[config.mk]
export PLATFORM = ihp-sg13g2
export DESIGN_NAME = alu_seq
export DESIGN_NICKNAME = d
export VERILOG_FILES = /design/src/rtl/alu_seq_pkg.sv /design/src/rtl/alu_seq_shift_step.sv /design/src/rtl/alu_seq.sv
export SDC_FILE = /design/constraint.sdc
export NUM_CORES = 1
export LEC_CHECK = 0
export BUFFER_PORTS_ARGS = -buffer_cell sg13g2_buf_2
export CAP_MARGIN = 10
export CORE_MARGIN = 20
export CORE_UTILIZATION = 65
export DETAILED_ROUTE_END_ITERATION = 12
export GPL_ROUTABILITY_DRIVEN = 0
export GPL_TIMING_DRIVEN = 1
export HOLD_SLACK_MARGIN = 0.12
export PLACE_DENSITY = 0.95
export RECOVER_POWER = 50
export SYNTH_ARGS = -nofsm -noshare
export SYNTH_HDL_FRONTEND = slang
export SYNTH_SLANG_ARGS = --single-unit
[constraint.sdc]
create_clock -name clk -period 3.15 [get_ports clk]
set_input_delay 0.63 -clock clk [delete_from_list [all_inputs] [get_ports clk]]
set_output_delay 0.63 -clock clk [all_outputs]
set_load 0.005 [all_outputs]
[src/rtl/alu_seq_pkg.sv]
// Shared opcode and FSM state types for the sequential ALU.
package alu_seq_pkg;

    typedef enum logic [2:0] {
        kADD   = 3'd0,
        kADC   = 3'd1,
        kSHIFT = 3'd2,
        kBXOR  = 3'd3,
        kAND   = 3'd4,
        kRXOR  = 3'd5,
        kSUB   = 3'd6,
        kNOT   = 3'd7
    } op_t;

    typedef enum logic [1:0] {
        IDLE  = 2'd0,
        SHIFT = 2'd1,
        DONE  = 2'd2
    } alu_state_t;

endpackage

[src/rtl/alu_seq_shift_step.sv]
// One-bit logical shift step: left or right by one, reporting the bit that falls off.
module alu_shift_step #(
    parameter int WIDTH = 8
) (
    input  logic [WIDTH-1:0] acc,
    input  logic             left,
    output logic [WIDTH-1:0] next_acc,
    output logic             out_bit
);

    always_comb begin
        if (left) begin
            next_acc = {acc[WIDTH-2:0], 1'b0};
            out_bit  = acc[WIDTH-1];
        end else begin
            next_acc = {1'b0, acc[WIDTH-1:1]};
            out_bit  = acc[0];
        end
    end

endmodule

[src/rtl/alu_seq.sv]
// Clocked ALU: single-cycle arithmetic/logic ops with registered flags,
// and iterative one-bit-per-cycle shifts under a start/busy/done handshake.
module alu_seq
    import alu_seq_pkg::*;
#(
    parameter int WIDTH = 8,
    parameter int CNT_W = $clog2(WIDTH + 2)
) (
    input  logic             clk,
    input  logic             reset,
    input  logic             start,
    input  op_t              alu_cmd,
    input  logic [WIDTH-1:0] inA,
    input  logic [WIDTH-1:0] inB,
    input  logic             sc_clr,
    output logic             busy,
    output logic             done,
    output logic [WIDTH-1:0] rslt,
    output logic             sc_o,
    output logic             zero
);

    localparam int MAX_IT = WIDTH + 1;

    alu_state_t       state, state_nxt;
    logic [CNT_W-1:0] cnt;
    logic [WIDTH-1:0] acc, step_acc;
    logic             step_out, shl, end_bit, exact_w;
    logic [WIDTH:0]   amt, res;
    logic             accept, is_shift, shift_last;

    assign accept     = (state == IDLE) && start;
    assign is_shift   = (alu_cmd == kSHIFT);
    assign shift_last = (state == SHIFT) && (cnt == CNT_W'(1));

    // inB is a signed immediate: negative means left by -inB, else right by inB+1
    assign amt = inB[WIDTH-1] ? ({1'b0, ~inB} + 1'b1) : ({1'b0, inB} + 1'b1);

    alu_shift_step #(.WIDTH(WIDTH)) u_step (
        .acc      (acc),
        .left     (shl),
        .next_acc (step_acc),
        .out_bit  (step_out)
    );

    always_comb begin
        res = '0;
        case (alu_cmd)
            kADD:    res = {1'b0, inA} + {1'b0, inB};
            kADC:    res = {1'b0, inA} + {1'b0, inB} + {{WIDTH{1'b0}}, sc_o};
            kSUB:    res = {1'b0, inA} - {1'b0, inB};
            kBXOR:   res = {1'b0, inA ^ inB};
            kAND:    res = {1'b0, inA & inB};
            kRXOR:   res = {{WIDTH{1'b0}}, ^inA};
            kNOT:    res = {1'b0, ~inA};
            default: res = '0;
        endcase
    end

    always_ff @(posedge clk) begin
        if (reset) state <= IDLE;
        else       state <= state_nxt;
    end

    always_comb begin
        state_nxt = state;
        case (state)
            IDLE:    if (start) state_nxt = is_shift ? SHIFT : DONE;
            SHIFT:   if (cnt == CNT_W'(1)) state_nxt = DONE;
            DONE:    state_nxt = IDLE;
            default: state_nxt = IDLE;
        endcase
    end

    always_comb begin
        busy = (state == SHIFT);
        done = (state == DONE);
    end

    always_ff @(posedge clk) begin
        if (reset) begin
            cnt     <= '0;
            acc     <= '0;
            shl     <= 1'b0;
            end_bit <= 1'b0;
            exact_w <= 1'b0;
            rslt    <= '0;
            sc_o    <= 1'b0;
            zero    <= 1'b0;
        end else begin
            if (accept && is_shift) begin
                acc     <= inA;
                shl     <= inB[WIDTH-1];
                // a full-width shift reports the original end bit, not the last one out
                end_bit <= inB[WIDTH-1] ? inA[WIDTH-1] : inA[0];
                exact_w <= (int'(amt) == WIDTH);
                cnt     <= (int'(amt) > MAX_IT) ? CNT_W'(MAX_IT) : amt[CNT_W-1:0];
            end else if (state == SHIFT) begin
                acc <= step_acc;
                cnt <= cnt - 1'b1;
            end

            if (accept && !is_shift) begin
                rslt <= res[WIDTH-1:0];
                sc_o <= res[WIDTH];
                zero <= (res[WIDTH-1:0] == '0);
            end else if (shift_last) begin
                rslt <= step_acc;
                sc_o <= exact_w ? end_bit : step_out;
                zero <= (step_acc == '0);
            end else if (sc_clr) begin
                sc_o <= 1'b0;
            end
        end
    end

endmodule

Word-level counts from Yosys, hierarchy flattened
Index checks and enable logic that the tools add are counted.
{"block": "word_totals", "regBits": 27, "word_cells": 69}
{"block": "op_classes", "n_addsub": 6, "magnitude_cmp": 1, "n_eq_ne": 13, "muxes": 22, "bitwise": 4, "reduce_logical": 14}
{"operator": "one-hot mux 9 bit (7 select lines)", "count": 1}
{"operator": "two-way mux 8 bit", "count": 5}
{"operator": "adder 8 x 1 -> 9 bit (second input constant)", "count": 2}
{"operator": "zero test 8 bit", "count": 2}
{"operator": "inverter 8 bit", "count": 2}
{"operator": "equality test 3 bit (second input constant)", "count": 4}
{"operator": "two-way mux 4 bit", "count": 3}
{"operator": "adder 8 x 8 -> 9 bit", "count": 1}
{"operator": "adder 9 x 1 -> 9 bit", "count": 1}
{"operator": "equality test 9 x 5 -> 1 bit (second input constant)", "count": 1}
{"operator": "greater-than comparator 9 x 4 -> 1 bit (second input constant)", "count": 1}
{"operator": "two-way mux 9 bit", "count": 1}
{"operator": "subtractor 8 x 8 -> 9 bit", "count": 1}
{"operator": "bitwise AND 8 bit", "count": 1}
{"operator": "two-way mux 1 bit", "count": 8}
{"operator": "XOR reduction 8 bit", "count": 1}
{"operator": "XOR 8 bit", "count": 1}
{"operator": "equality test 3 x 2 -> 1 bit (second input constant)", "count": 2}
{"operator": "two-way mux 2 bit", "count": 3}
{"operator": "equality test 4 x 1 -> 1 bit (second input constant)", "count": 1}
{"operator": "logical AND 1 bit", "count": 4}
{"operator": "one-hot mux 2 bit (2 select lines)", "count": 1}
{"operator": "nonzero test 2 bit", "count": 2}
{"operator": "subtractor 4 x 1 -> 4 bit (second input constant)", "count": 1}
{"operator": "other kinds (10)", "count": 10}

Depth between registers and ports, before layout
Gate-level depths: netlist of run 1.
{"block": "depth", "word_depth": 6, "mapped_depth": 12, "ltp_nobuf": 10}

Hierarchy
From an unflattened synthesis of run 1, not the netlist that was laid out.
{"block": "unflattened", "hier_cells": 503, "hier_area_um2": 6150.0}
{"mod": "alu_seq", "instances": 1, "cells_per_inst": 493, "area_per_inst_um2": 5959.5, "seq_area_each_um2": 1322.7}
{"mod": "alu_shift_step", "instances": 1, "cells_per_inst": 10, "area_per_inst_um2": 190.5, "seq_area_each_um2": 0.0}

Worst setup path before layout of run 1
Ideal clock, no wire load.
{"block": "synth_path", "path_type": "in2reg", "from": "input port inB[3]", "to": "register zero", "arrival_time_ps": 2061, "required_ps": 3033, "path_slack_ps": 972, "stages": 11, "cell_sequence": "buf_4 xnor2_1 mux2_1 a22oi_1 nor2_2 xnor2_1 xnor2_1 a221oi_1 and3_1 and4_1 a21o_1"}
{"block": "synth_via", "elab_chain_len": 5, "word_cells_on_any_way": 8}
{"item": "start: declaration", "line_no": "alu_seq.sv:14", "text": "input logic [WIDTH-1:0] inB,"}
{"item": "adder 8 x 8 -> 9 bit", "line_no": "alu_seq.sv:49, alu_seq.sv:50"}
{"item": "adder 9 x 1 -> 9 bit", "line_no": "alu_seq.sv:50", "text": "kADC: res = {1'b0, inA} + {1'b0, inB} + {{WIDTH{1'b0}}, sc_o};"}
{"item": "one-hot mux 9 bit (7 select lines) (*)", "line_no": "alu_seq.sv:48", "text": "case (alu_cmd)"}
{"item": "zero test 8 bit (*)", "line_no": "alu_seq.sv:106", "text": "zero <= (res[WIDTH-1:0] == '0);"}
{"item": "two-way mux 1 bit (*)", "line_no": "alu_seq.sv:103", "text": "if (accept && !is_shift) begin"}
{"item": "end signal: assignment", "line_no": "alu_seq.sv:106"}
{"item": "end signal: assignment", "line_no": "alu_seq.sv:110", "text": "zero <= (step_acc == '0);"}
{"item": "end: declaration", "line_no": "alu_seq.sv:20", "text": "output logic zero"}
Every way passes the cells marked *; elsewhere a longest branch is shown, timed or not.
A chain may end at the register's enable or synchronous reset.

Worst setup path in the final report of run 1
{"block": "layout_path", "from": "input port inB[0]", "to": "register zero"}
The elaborated chain is that of the path after synthesis.

==> reports/qor.csv, run 1 <==
stage;metric;value;unit
min_path;min-delay worst type;flop to flop;
cts;total CTS buffers;5;
setup_path;Setup crit start kind;input pin;
setup_path;critical path fanouts, max;8;
cts;post-CTS resize count;0;
finish;Non-Filler Instances;569;
sta;Period minus WS final;2.683;ns
synth;FF+latch count, synth;27;
setup_path;Crit-path slowest cell;o21ai_1;
synth;post-synth top area cell;dfrbpq_1;
placed_design;Post-Place Worst Slack;0.3842;ns
sta;unrepaired setup endpoints after global routing;false;
power_and_ir_drop;pwr dens;136.4;mW/mm2
power_and_ir_drop;leak pwr;167.4;nW
placed_design;hpwl dp;11650;um
placed_design;Post-DP Area;0.006408;mm2
sta;Slew headroom;0.8196;
cts;Post-CTS Hold Fix Bufs;0;
power_and_ir_drop;Final Power;0.8817;mW
finish;FF+latch area;0.001323;mm2
sta;final setup vio count;0;
cts;clock latency on the worst-skew pair;0.19;ns
sta;WHS;0.3099;ns
power_and_ir_drop;Comb power frac;0.293;
sta;final worst slack;0.4674;ns
cts;CTS clk-pin slew, worst paths;0.05;ns
global_route;vias in the first global route;3747;
setup_path;Slowest Stage Delay on Critical Path;0.35;ns
setup_path;RR Endpoint;zero$_SDFFE_PP0P_;
synth;Seq/Total Area, Yosys;0.2181;
die;die height;136.6;um
setup_path;Reg2Reg Depth;9;
die;I/O pins;35;
power_and_ir_drop;VDD IR-drop max;1.159;mV
finish;antenna cell count;0;
synth;syn_area_per_cell;11.82;um2
setup_path;crit end category;flop;
die;DIE AREA;0.01866;mm2
setup_path;crit path DAT;2.76;ns
global_route;initial antenna violation count;0;
run;Max-Cap Viols;0;
min_path;WHS Path Cells;2;
routing;Residual DRC;0;
finish;final instance area;0.006463;mm2
synth;Yosys top cell area share;0.2181;
routing;final wirelength;14150;um
power_and_ir_drop;Int Pwr;0.6394;mW
setup_path;Crit Path Class;input pin to flop;
sta;Setup Total Neg Slack;0;ns
die;# rows;24;
routing;First-pass DRT Iterations;5;
cts;clock sink count;27;
synth;Post-Syn Instances;513;
finish;commonest non-fill, non-tap cell in the layout;a21oi_1;
cts;deepest clock path buffer count;2;
power_and_ir_drop;Sw Pwr;0.2421;mW
die;Well Taps;0;
status;run status;completed;
finish;# fillers;439;
global_route;GR Util Metal4;0.008720;
global_route;overall routing resource usage;0.1048;
routing;vias post-DR;3944;
synth;dominant synthesized flop cell;dfrbpq_1;
sta;Tightest Pin Transition;0.4524;ns
global_route;Metal3 GRT Util;0.1606;
synth;Yosys cell types;36;
die;core area;0.008709;mm2
setup_path;delay-heaviest family, CP;compound AO/OA/AOI/OAI gates;
global_route;pin count of the biggest net entering global routing;9;
finish;multi-input logic area;0.004188;mm2
sta;clock skew;0.005992;ns
min_path;hold endpoint;rslt[1]$_SDFFE_PP0P_;
power_and_ir_drop;Flop pwr share;0.556;
setup_path;Bufs and invs on worst path;2;
sta;crit share post-route;0.8516;
power_and_ir_drop;Clock power frac;0.150;
die;die span in x;136.6;um
min_path;Hold Path Origin;rslt[1]$_SDFFE_PP0P_;
finish;share of post-route cells with drive strength above 1;0.06151;
cts;htree depth;2;
global_route;first-pass GRT wire length;22770;um
setup_path;cells along the critical path;buf_2 > buf_1 > nor2b_2 > a221oi_1 > and3_2 > o21ai_1 > o21ai_1 > nand3_1 > nand4_1 > a221oi_1 > and4_1 > a21o_1;
cts;root buffer cell;buf_4;
routing;DR iter-0 viols;496;
synth;largest family of logic cells by synthesized area;simple AND/OR/NAND/NOR gates;
routing;Routed WL per cell;24.86;um
die;Initial Util;0.6965;
finish;Layout Utilization;0.7421;
sta;fin. max-slew vios;0;
global_route;grt Metal2 use;0.2634;
sta;Final Hold Vio Count;0;
setup_path;FF-to-FF setup slack;1.10;ns
routing;Vias/cell;6.931;
sta;pins over their fanout limit;0;
finish;area grow syn2layout;6.551;%
cts;CTS tree;done;
global_route;grt peak-use layer;Metal2;
synth;post-synthesis compound-gate area fraction;0.2658;
power_and_ir_drop;Switching Fraction;0.2746;
cts;post-CTS setup buffer count;0;
placed_design;Port Buffer Count;34;
synth;post-synthesis xor/xnor area fraction;0.05505;
global_route;total grt overflow;0;
synth;mux contribution to synthesized area;0.05385;
placed_design;DP Cell Count;563;
synth;simple-gate share of the synthesized area;0.3156;
synth;dominant cells by area after synthesis;dfrbpq_1, a21oi_1, o21ai_1;
finish;most frequent cells in the layout;a21oi_1, nor2_1, buf_1;
setup_path;Worst EP required;3.23;ns
synth;synth warn;1;
finish;NumNets Final;593;
routing;post-route ant nets;0;
synth;Post-Syn Area;0.006066;mm2
setup_path;reg2reg start;state[0]$_SDFFE_PP0P_;
sta;FMAX;0.3728;GHz
layout make-up:
| cell class | instances | area share |
|---|---|---|
| flip-flops and latches | 27 | 0.2047 |
| clock inverters | 1 | 0.0008422 |
| inverters | 21 | 0.01797 |
| clock buffers | 5 | 0.01123 |
| repair buffers | 72 | 0.08703 |
| tie cells | 27 | 0.03032 |
| multi-input cells | 416 | 0.6480 |
routing by layer:
metal   wire (um)  vias to the layer above
Metal4       1258                       10
Metal5         24                        -
Metal3       6277                      254
Metal2       6588                     1772
Metal1          -                     1908
cells in the mapped netlist (all sizes together) (18+ instances only):
cell     n
a21oi   53
a22oi   21
buf     48
dfrbpq  27
inv     21
mux2    18
nand2   48
nor2    53
nor2b   21
nor3    23
o21ai   48
worst max path at each step:
| stage | startpoint | cells after the start | slack (ns) | to |
|---|---|---|---|---|
| floorplan | inB[3] | 11 | 0.97 | zero$_SDFFE_PP0P_ |
| global route | inB[0] | 12 | 0.37 | zero$_SDFFE_PP0P_ |
| global placement | inA[2] | 12 | 0.55 | zero$_SDFFE_PP0P_ |
| finish | inB[0] | 12 | 0.47 | zero$_SDFFE_PP0P_ |
| detailed placement | inB[0] | 12 | 0.38 | zero$_SDFFE_PP0P_ |
| CTS | inB[0] | 12 | 0.59 | zero$_SDFFE_PP0P_ |
sequential cells by signal, summed over array words and instances (netlist names):
register and count:
shl 1, rslt 8, acc 8, zero 1, exact_w 1, sc_o 1, end_bit 1, state 2
cnt 4
power by group through the flow:
| stage | registers (mW) | logic, mW | clock network (mW) |
|---|---|---|---|
| CTS | 0.490 | 0.253 | 0.135 |
| global route | 0.491 | 0.282 | 0.146 |
| finish | 0.490 | 0.259 | 0.133 |
| global placement | 0.496 | 0.243 | 0 |
| floorplan | 0.495 | 0.191 | 0 |
| detailed placement | 0.497 | 0.252 | 0 |
worst reg2reg max path, stage delays in order (launching register included):
cell and delay [ns]:
dfrbpq_1 0.20, nor3_1 0.29, nor2b_1 0.40, nor2_1 0.22, a21oi_1 0.17, nand3_1 0.11, nor4_1 0.13, and3_1 0.16
and4_1 0.16, a21o_1 0.10
cell families after synthesis:
kind of cell,count (synthesis)
simple gates,219
compound gates,156
buf+inv,69
flops,27
xor+xnor,23
mux,18
other cells,1
(Power assumes the default switching activity.)
==> run 2: changes to the inputs <==
--- a/config.mk
+++ b/config.mk
@@ -17,4 +17,5 @@
 export RECOVER_POWER = 50
 export SYNTH_ARGS = -nofsm -noshare
 export SYNTH_HDL_FRONTEND = slang
+export SYNTH_HIERARCHICAL = 1
 export SYNTH_SLANG_ARGS = --single-unit
==> run 2 against run 1 <==
Compared with the run above: sequential cell count stayed put; power is 0.48% lower; largest power group unchanged; hold slack worse by 0.0096 ns.
==> reports/qor.csv, run 2 <==
stage;metric;value;unit
status;run status;completed;
synth;mux contribution to synthesized area;0.04189;
sta;final setup vio count;0;
setup_path;crit end category;flop;
global_route;total grt overflow;0;
synth;syn_area_per_cell;12.23;um2
cts;deepest clock path buffer count;2;
setup_path;Crit Path Class;input pin to flop;
sta;unrepaired setup endpoints after global routing;false;
setup_path;reg2reg start;state[0]$_SDFFE_PP0P_;
sta;clock skew;0.007585;ns
synth;Post-Syn Instances;503;
synth;post-synthesis compound-gate area fraction;0.2415;
sta;pins over their fanout limit;0;
finish;Layout Utilization;0.7010;
routing;DR WL Metal3;5453;um
cts;post-CTS setup buffer count;0;
finish;commonest non-fill, non-tap cell in the layout;nor2_1;
synth;Yosys top cell area share;0.2151;
cts;post-CTS resize count;0;
cts;CTS tree;done;
finish;FF+latch area;0.001323;mm2
global_route;pin count of the biggest net entering global routing;9;
sta;FMAX;0.4098;GHz
die;I/O pins;35;
synth;top-count cell post-synth;nor2_1;
finish;share of post-route cells with drive strength above 1;0.06372;
cts;clock latency on the worst-skew pair;0.20;ns
synth;simple-gate share of the synthesized area;0.3469;
synth;Yosys cell types;39;
setup_path;critical path fanouts, max;8;
die;Initial Util;0.6713;
synth;dominant synthesized flop cell;dfrbpq_1;
sta;fin. max-slew vios;0;
global_route;initial antenna violation count;0;
sta;Setup Total Neg Slack;0;ns
synth;post-synthesis xor/xnor area fraction;0.04484;
min_path;hold endpoint;state[1]$_SDFFE_PP0P_;
placed_design;hpwl dp;11760;um
routing;DR iter-0 viols;459;
finish;multi-input logic area;0.004153;mm2
synth;largest family of logic cells by synthesized area;simple AND/OR/NAND/NOR gates;
global_route;first-pass GRT wire length;22450;um
synth;Post-Syn Area;0.006151;mm2
min_path;Hold Path Origin;state[1]$_SDFFE_PP0P_;
sta;Tightest Pin Transition;0.4341;ns
global_route;grt peak-use layer;Metal2;
die;die height;137.3;um
placed_design;Port Buffer Count;34;
routing;Residual DRC;0;
routing;First-pass DRT Iterations;5;
min_path;WHS Path Cells;1;
global_route;vias in the first global route;3656;
sta;Slew headroom;0.8269;
die;die span in x;137.3;um
synth;Seq/Total Area, Yosys;0.2151;
finish;Largest regs;acc x8, rslt x8, cnt x4;
routing;vias post-DR;3988;
global_route;Metal3 GRT Util;0.1316;
synth;Synth top cells by count;nor2_1, nand2_1, a21oi_1, o21ai_1, dfrbpq_1;
power_and_ir_drop;leak pwr;195.9;nW
routing;Vias/cell;7.058;
finish;most frequent cells in the layout;nor2_1, buf_1, nand2_1;
cts;root buffer cell;buf_4;
cts;CTS clk-pin slew, worst paths;0.05;ns
synth;FF+latch count, synth;27;
finish;# fillers;495;
cts;total CTS buffers;5;
die;DIE AREA;0.01884;mm2
run;Max-Cap Viols;0;
sta;Final Hold Vio Count;0;
routing;Metal4 WL;1729;um
die;# rows;25;
global_route;GR Util Metal4;0.01552;
finish;area grow syn2layout;4.425;%
setup_path;FF-to-FF setup slack;1.48;ns
finish;antenna cell count;0;
global_route;overall routing resource usage;0.1002;
setup_path;RR Endpoint;zero$_SDFFE_PP0P_;
min_path;min-delay worst type;flop to flop;
setup_path;Worst EP required;3.23;ns
synth;dominant cells by area after synthesis;dfrbpq_1, nor2_1, nand2_1;
die;core area;0.009163;mm2
setup_path;Reg2Reg Depth;9;
power_and_ir_drop;VDD IR-drop max;1.721;mV
routing;Routed WL per cell;24.92;um
sta;Period minus WS final;2.440;ns
sta;WHS;0.3003;ns
power_and_ir_drop;pwr dens;136.6;mW/mm2
cts;htree depth;2;
setup_path;crit path DAT;2.52;ns
routing;Routed Metal2 length;6897;um
cts;clock sink count;27;
synth;post-synth top area cell;dfrbpq_1;
cts;Post-CTS Hold Fix Bufs;0;
setup_path;Setup crit start kind;input pin;
routing;final wirelength;14080;um
die;Well Taps;0;
synth;synth warn;4;
sta;crit share post-route;0.7746;
routing;post-route ant nets;0;
finish;NumNets Final;589;
global_route;grt Metal2 use;0.2746;
-- run 2: changes by cell type after synthesis, moves of 4 or more --
cell	change
xnor2_1	-9
nand2b_1	+8
a221oi_1	+7
o21ai_1	-11
and2_1	+10
a21oi_1	-13
xor2_1	+5
mux2_1	-6
buf_1	-10
buf_8	+4
nor2_1	+4
nor2b_1	-6
-- run 2: per-stage QoR --
stage | power [mW] | std cells | setup slack (ns) | area (um2)
final | 0.8774 | 565 | 0.7099 | 6423
after global routing | 0.9136 | 565 | 0.5914 | 6423
after CTS | 0.8758 | 565 | 0.7714 | 6447
after detailed placement | 0.7488 | 559 | 0.5660 | 6369
after global placement | 0.7385 | 559 | 0.6783 | 6369
after floorplan | 0.6948 | 529 | 1.048 | 6340
-- run 2: area by class of cell --
cell class,instances,area share
Multi-Input combinational cell,413,0.6466
Sequential cell,27,0.2059
Timing Repair Buffer,74,0.08955
Tie cell,27,0.03051
Inverter,18,0.01525
Clock buffer,5,0.01130
Clock inverter,1,0.0008475
-- run 2: critical path, cell delays in order --
cell and delay (ns):
buf_2 0.08, buf_1 0.16, nand2_1 0.12, nand4_1 0.35
a221oi_1 0.30, nor2_1 0.07, nor4_1 0.22, and2_1 0.16
xor2_1 0.08, a221oi_1 0.21, a21o_1 0.16
-- run 2: worst max-delay path by stage --
stage,startpoint,to
final,inA[2],zero$_SDFFE_PP0P_
after detailed placement,inA[2],zero$_SDFFE_PP0P_
after global placement,inA[0],zero$_SDFFE_PP0P_
after CTS,inA[2],zero$_SDFFE_PP0P_
after floorplan,inB[0],zero$_SDFFE_PP0P_
after global routing,inA[2],zero$_SDFFE_PP0P_
-- run 2: cells by family (layout without fill, tap and decap cells) --
logic type | after synthesis | in the layout
compound gates | 138 | 138
xor+xnor | 19 | 19
buf+inv | 62 | 98
flops | 27 | 27
mux | 14 | 14
other cells | 1 | 27
simple gates | 242 | 242
-- run 2: power by group --
group          internal [mW]  switching (mW)
combinational         0.0971           0.157
clock                 0.0597          0.0707
sequential             0.485         0.00824
total                  0.642           0.236
-- run 2: routing by layer --
metal,vias to the layer above,share of wire
Metal1,1899,-
Metal2,1787,0.49
Metal3,302,0.39
Metal4,0,0.12
Metal5,-,0
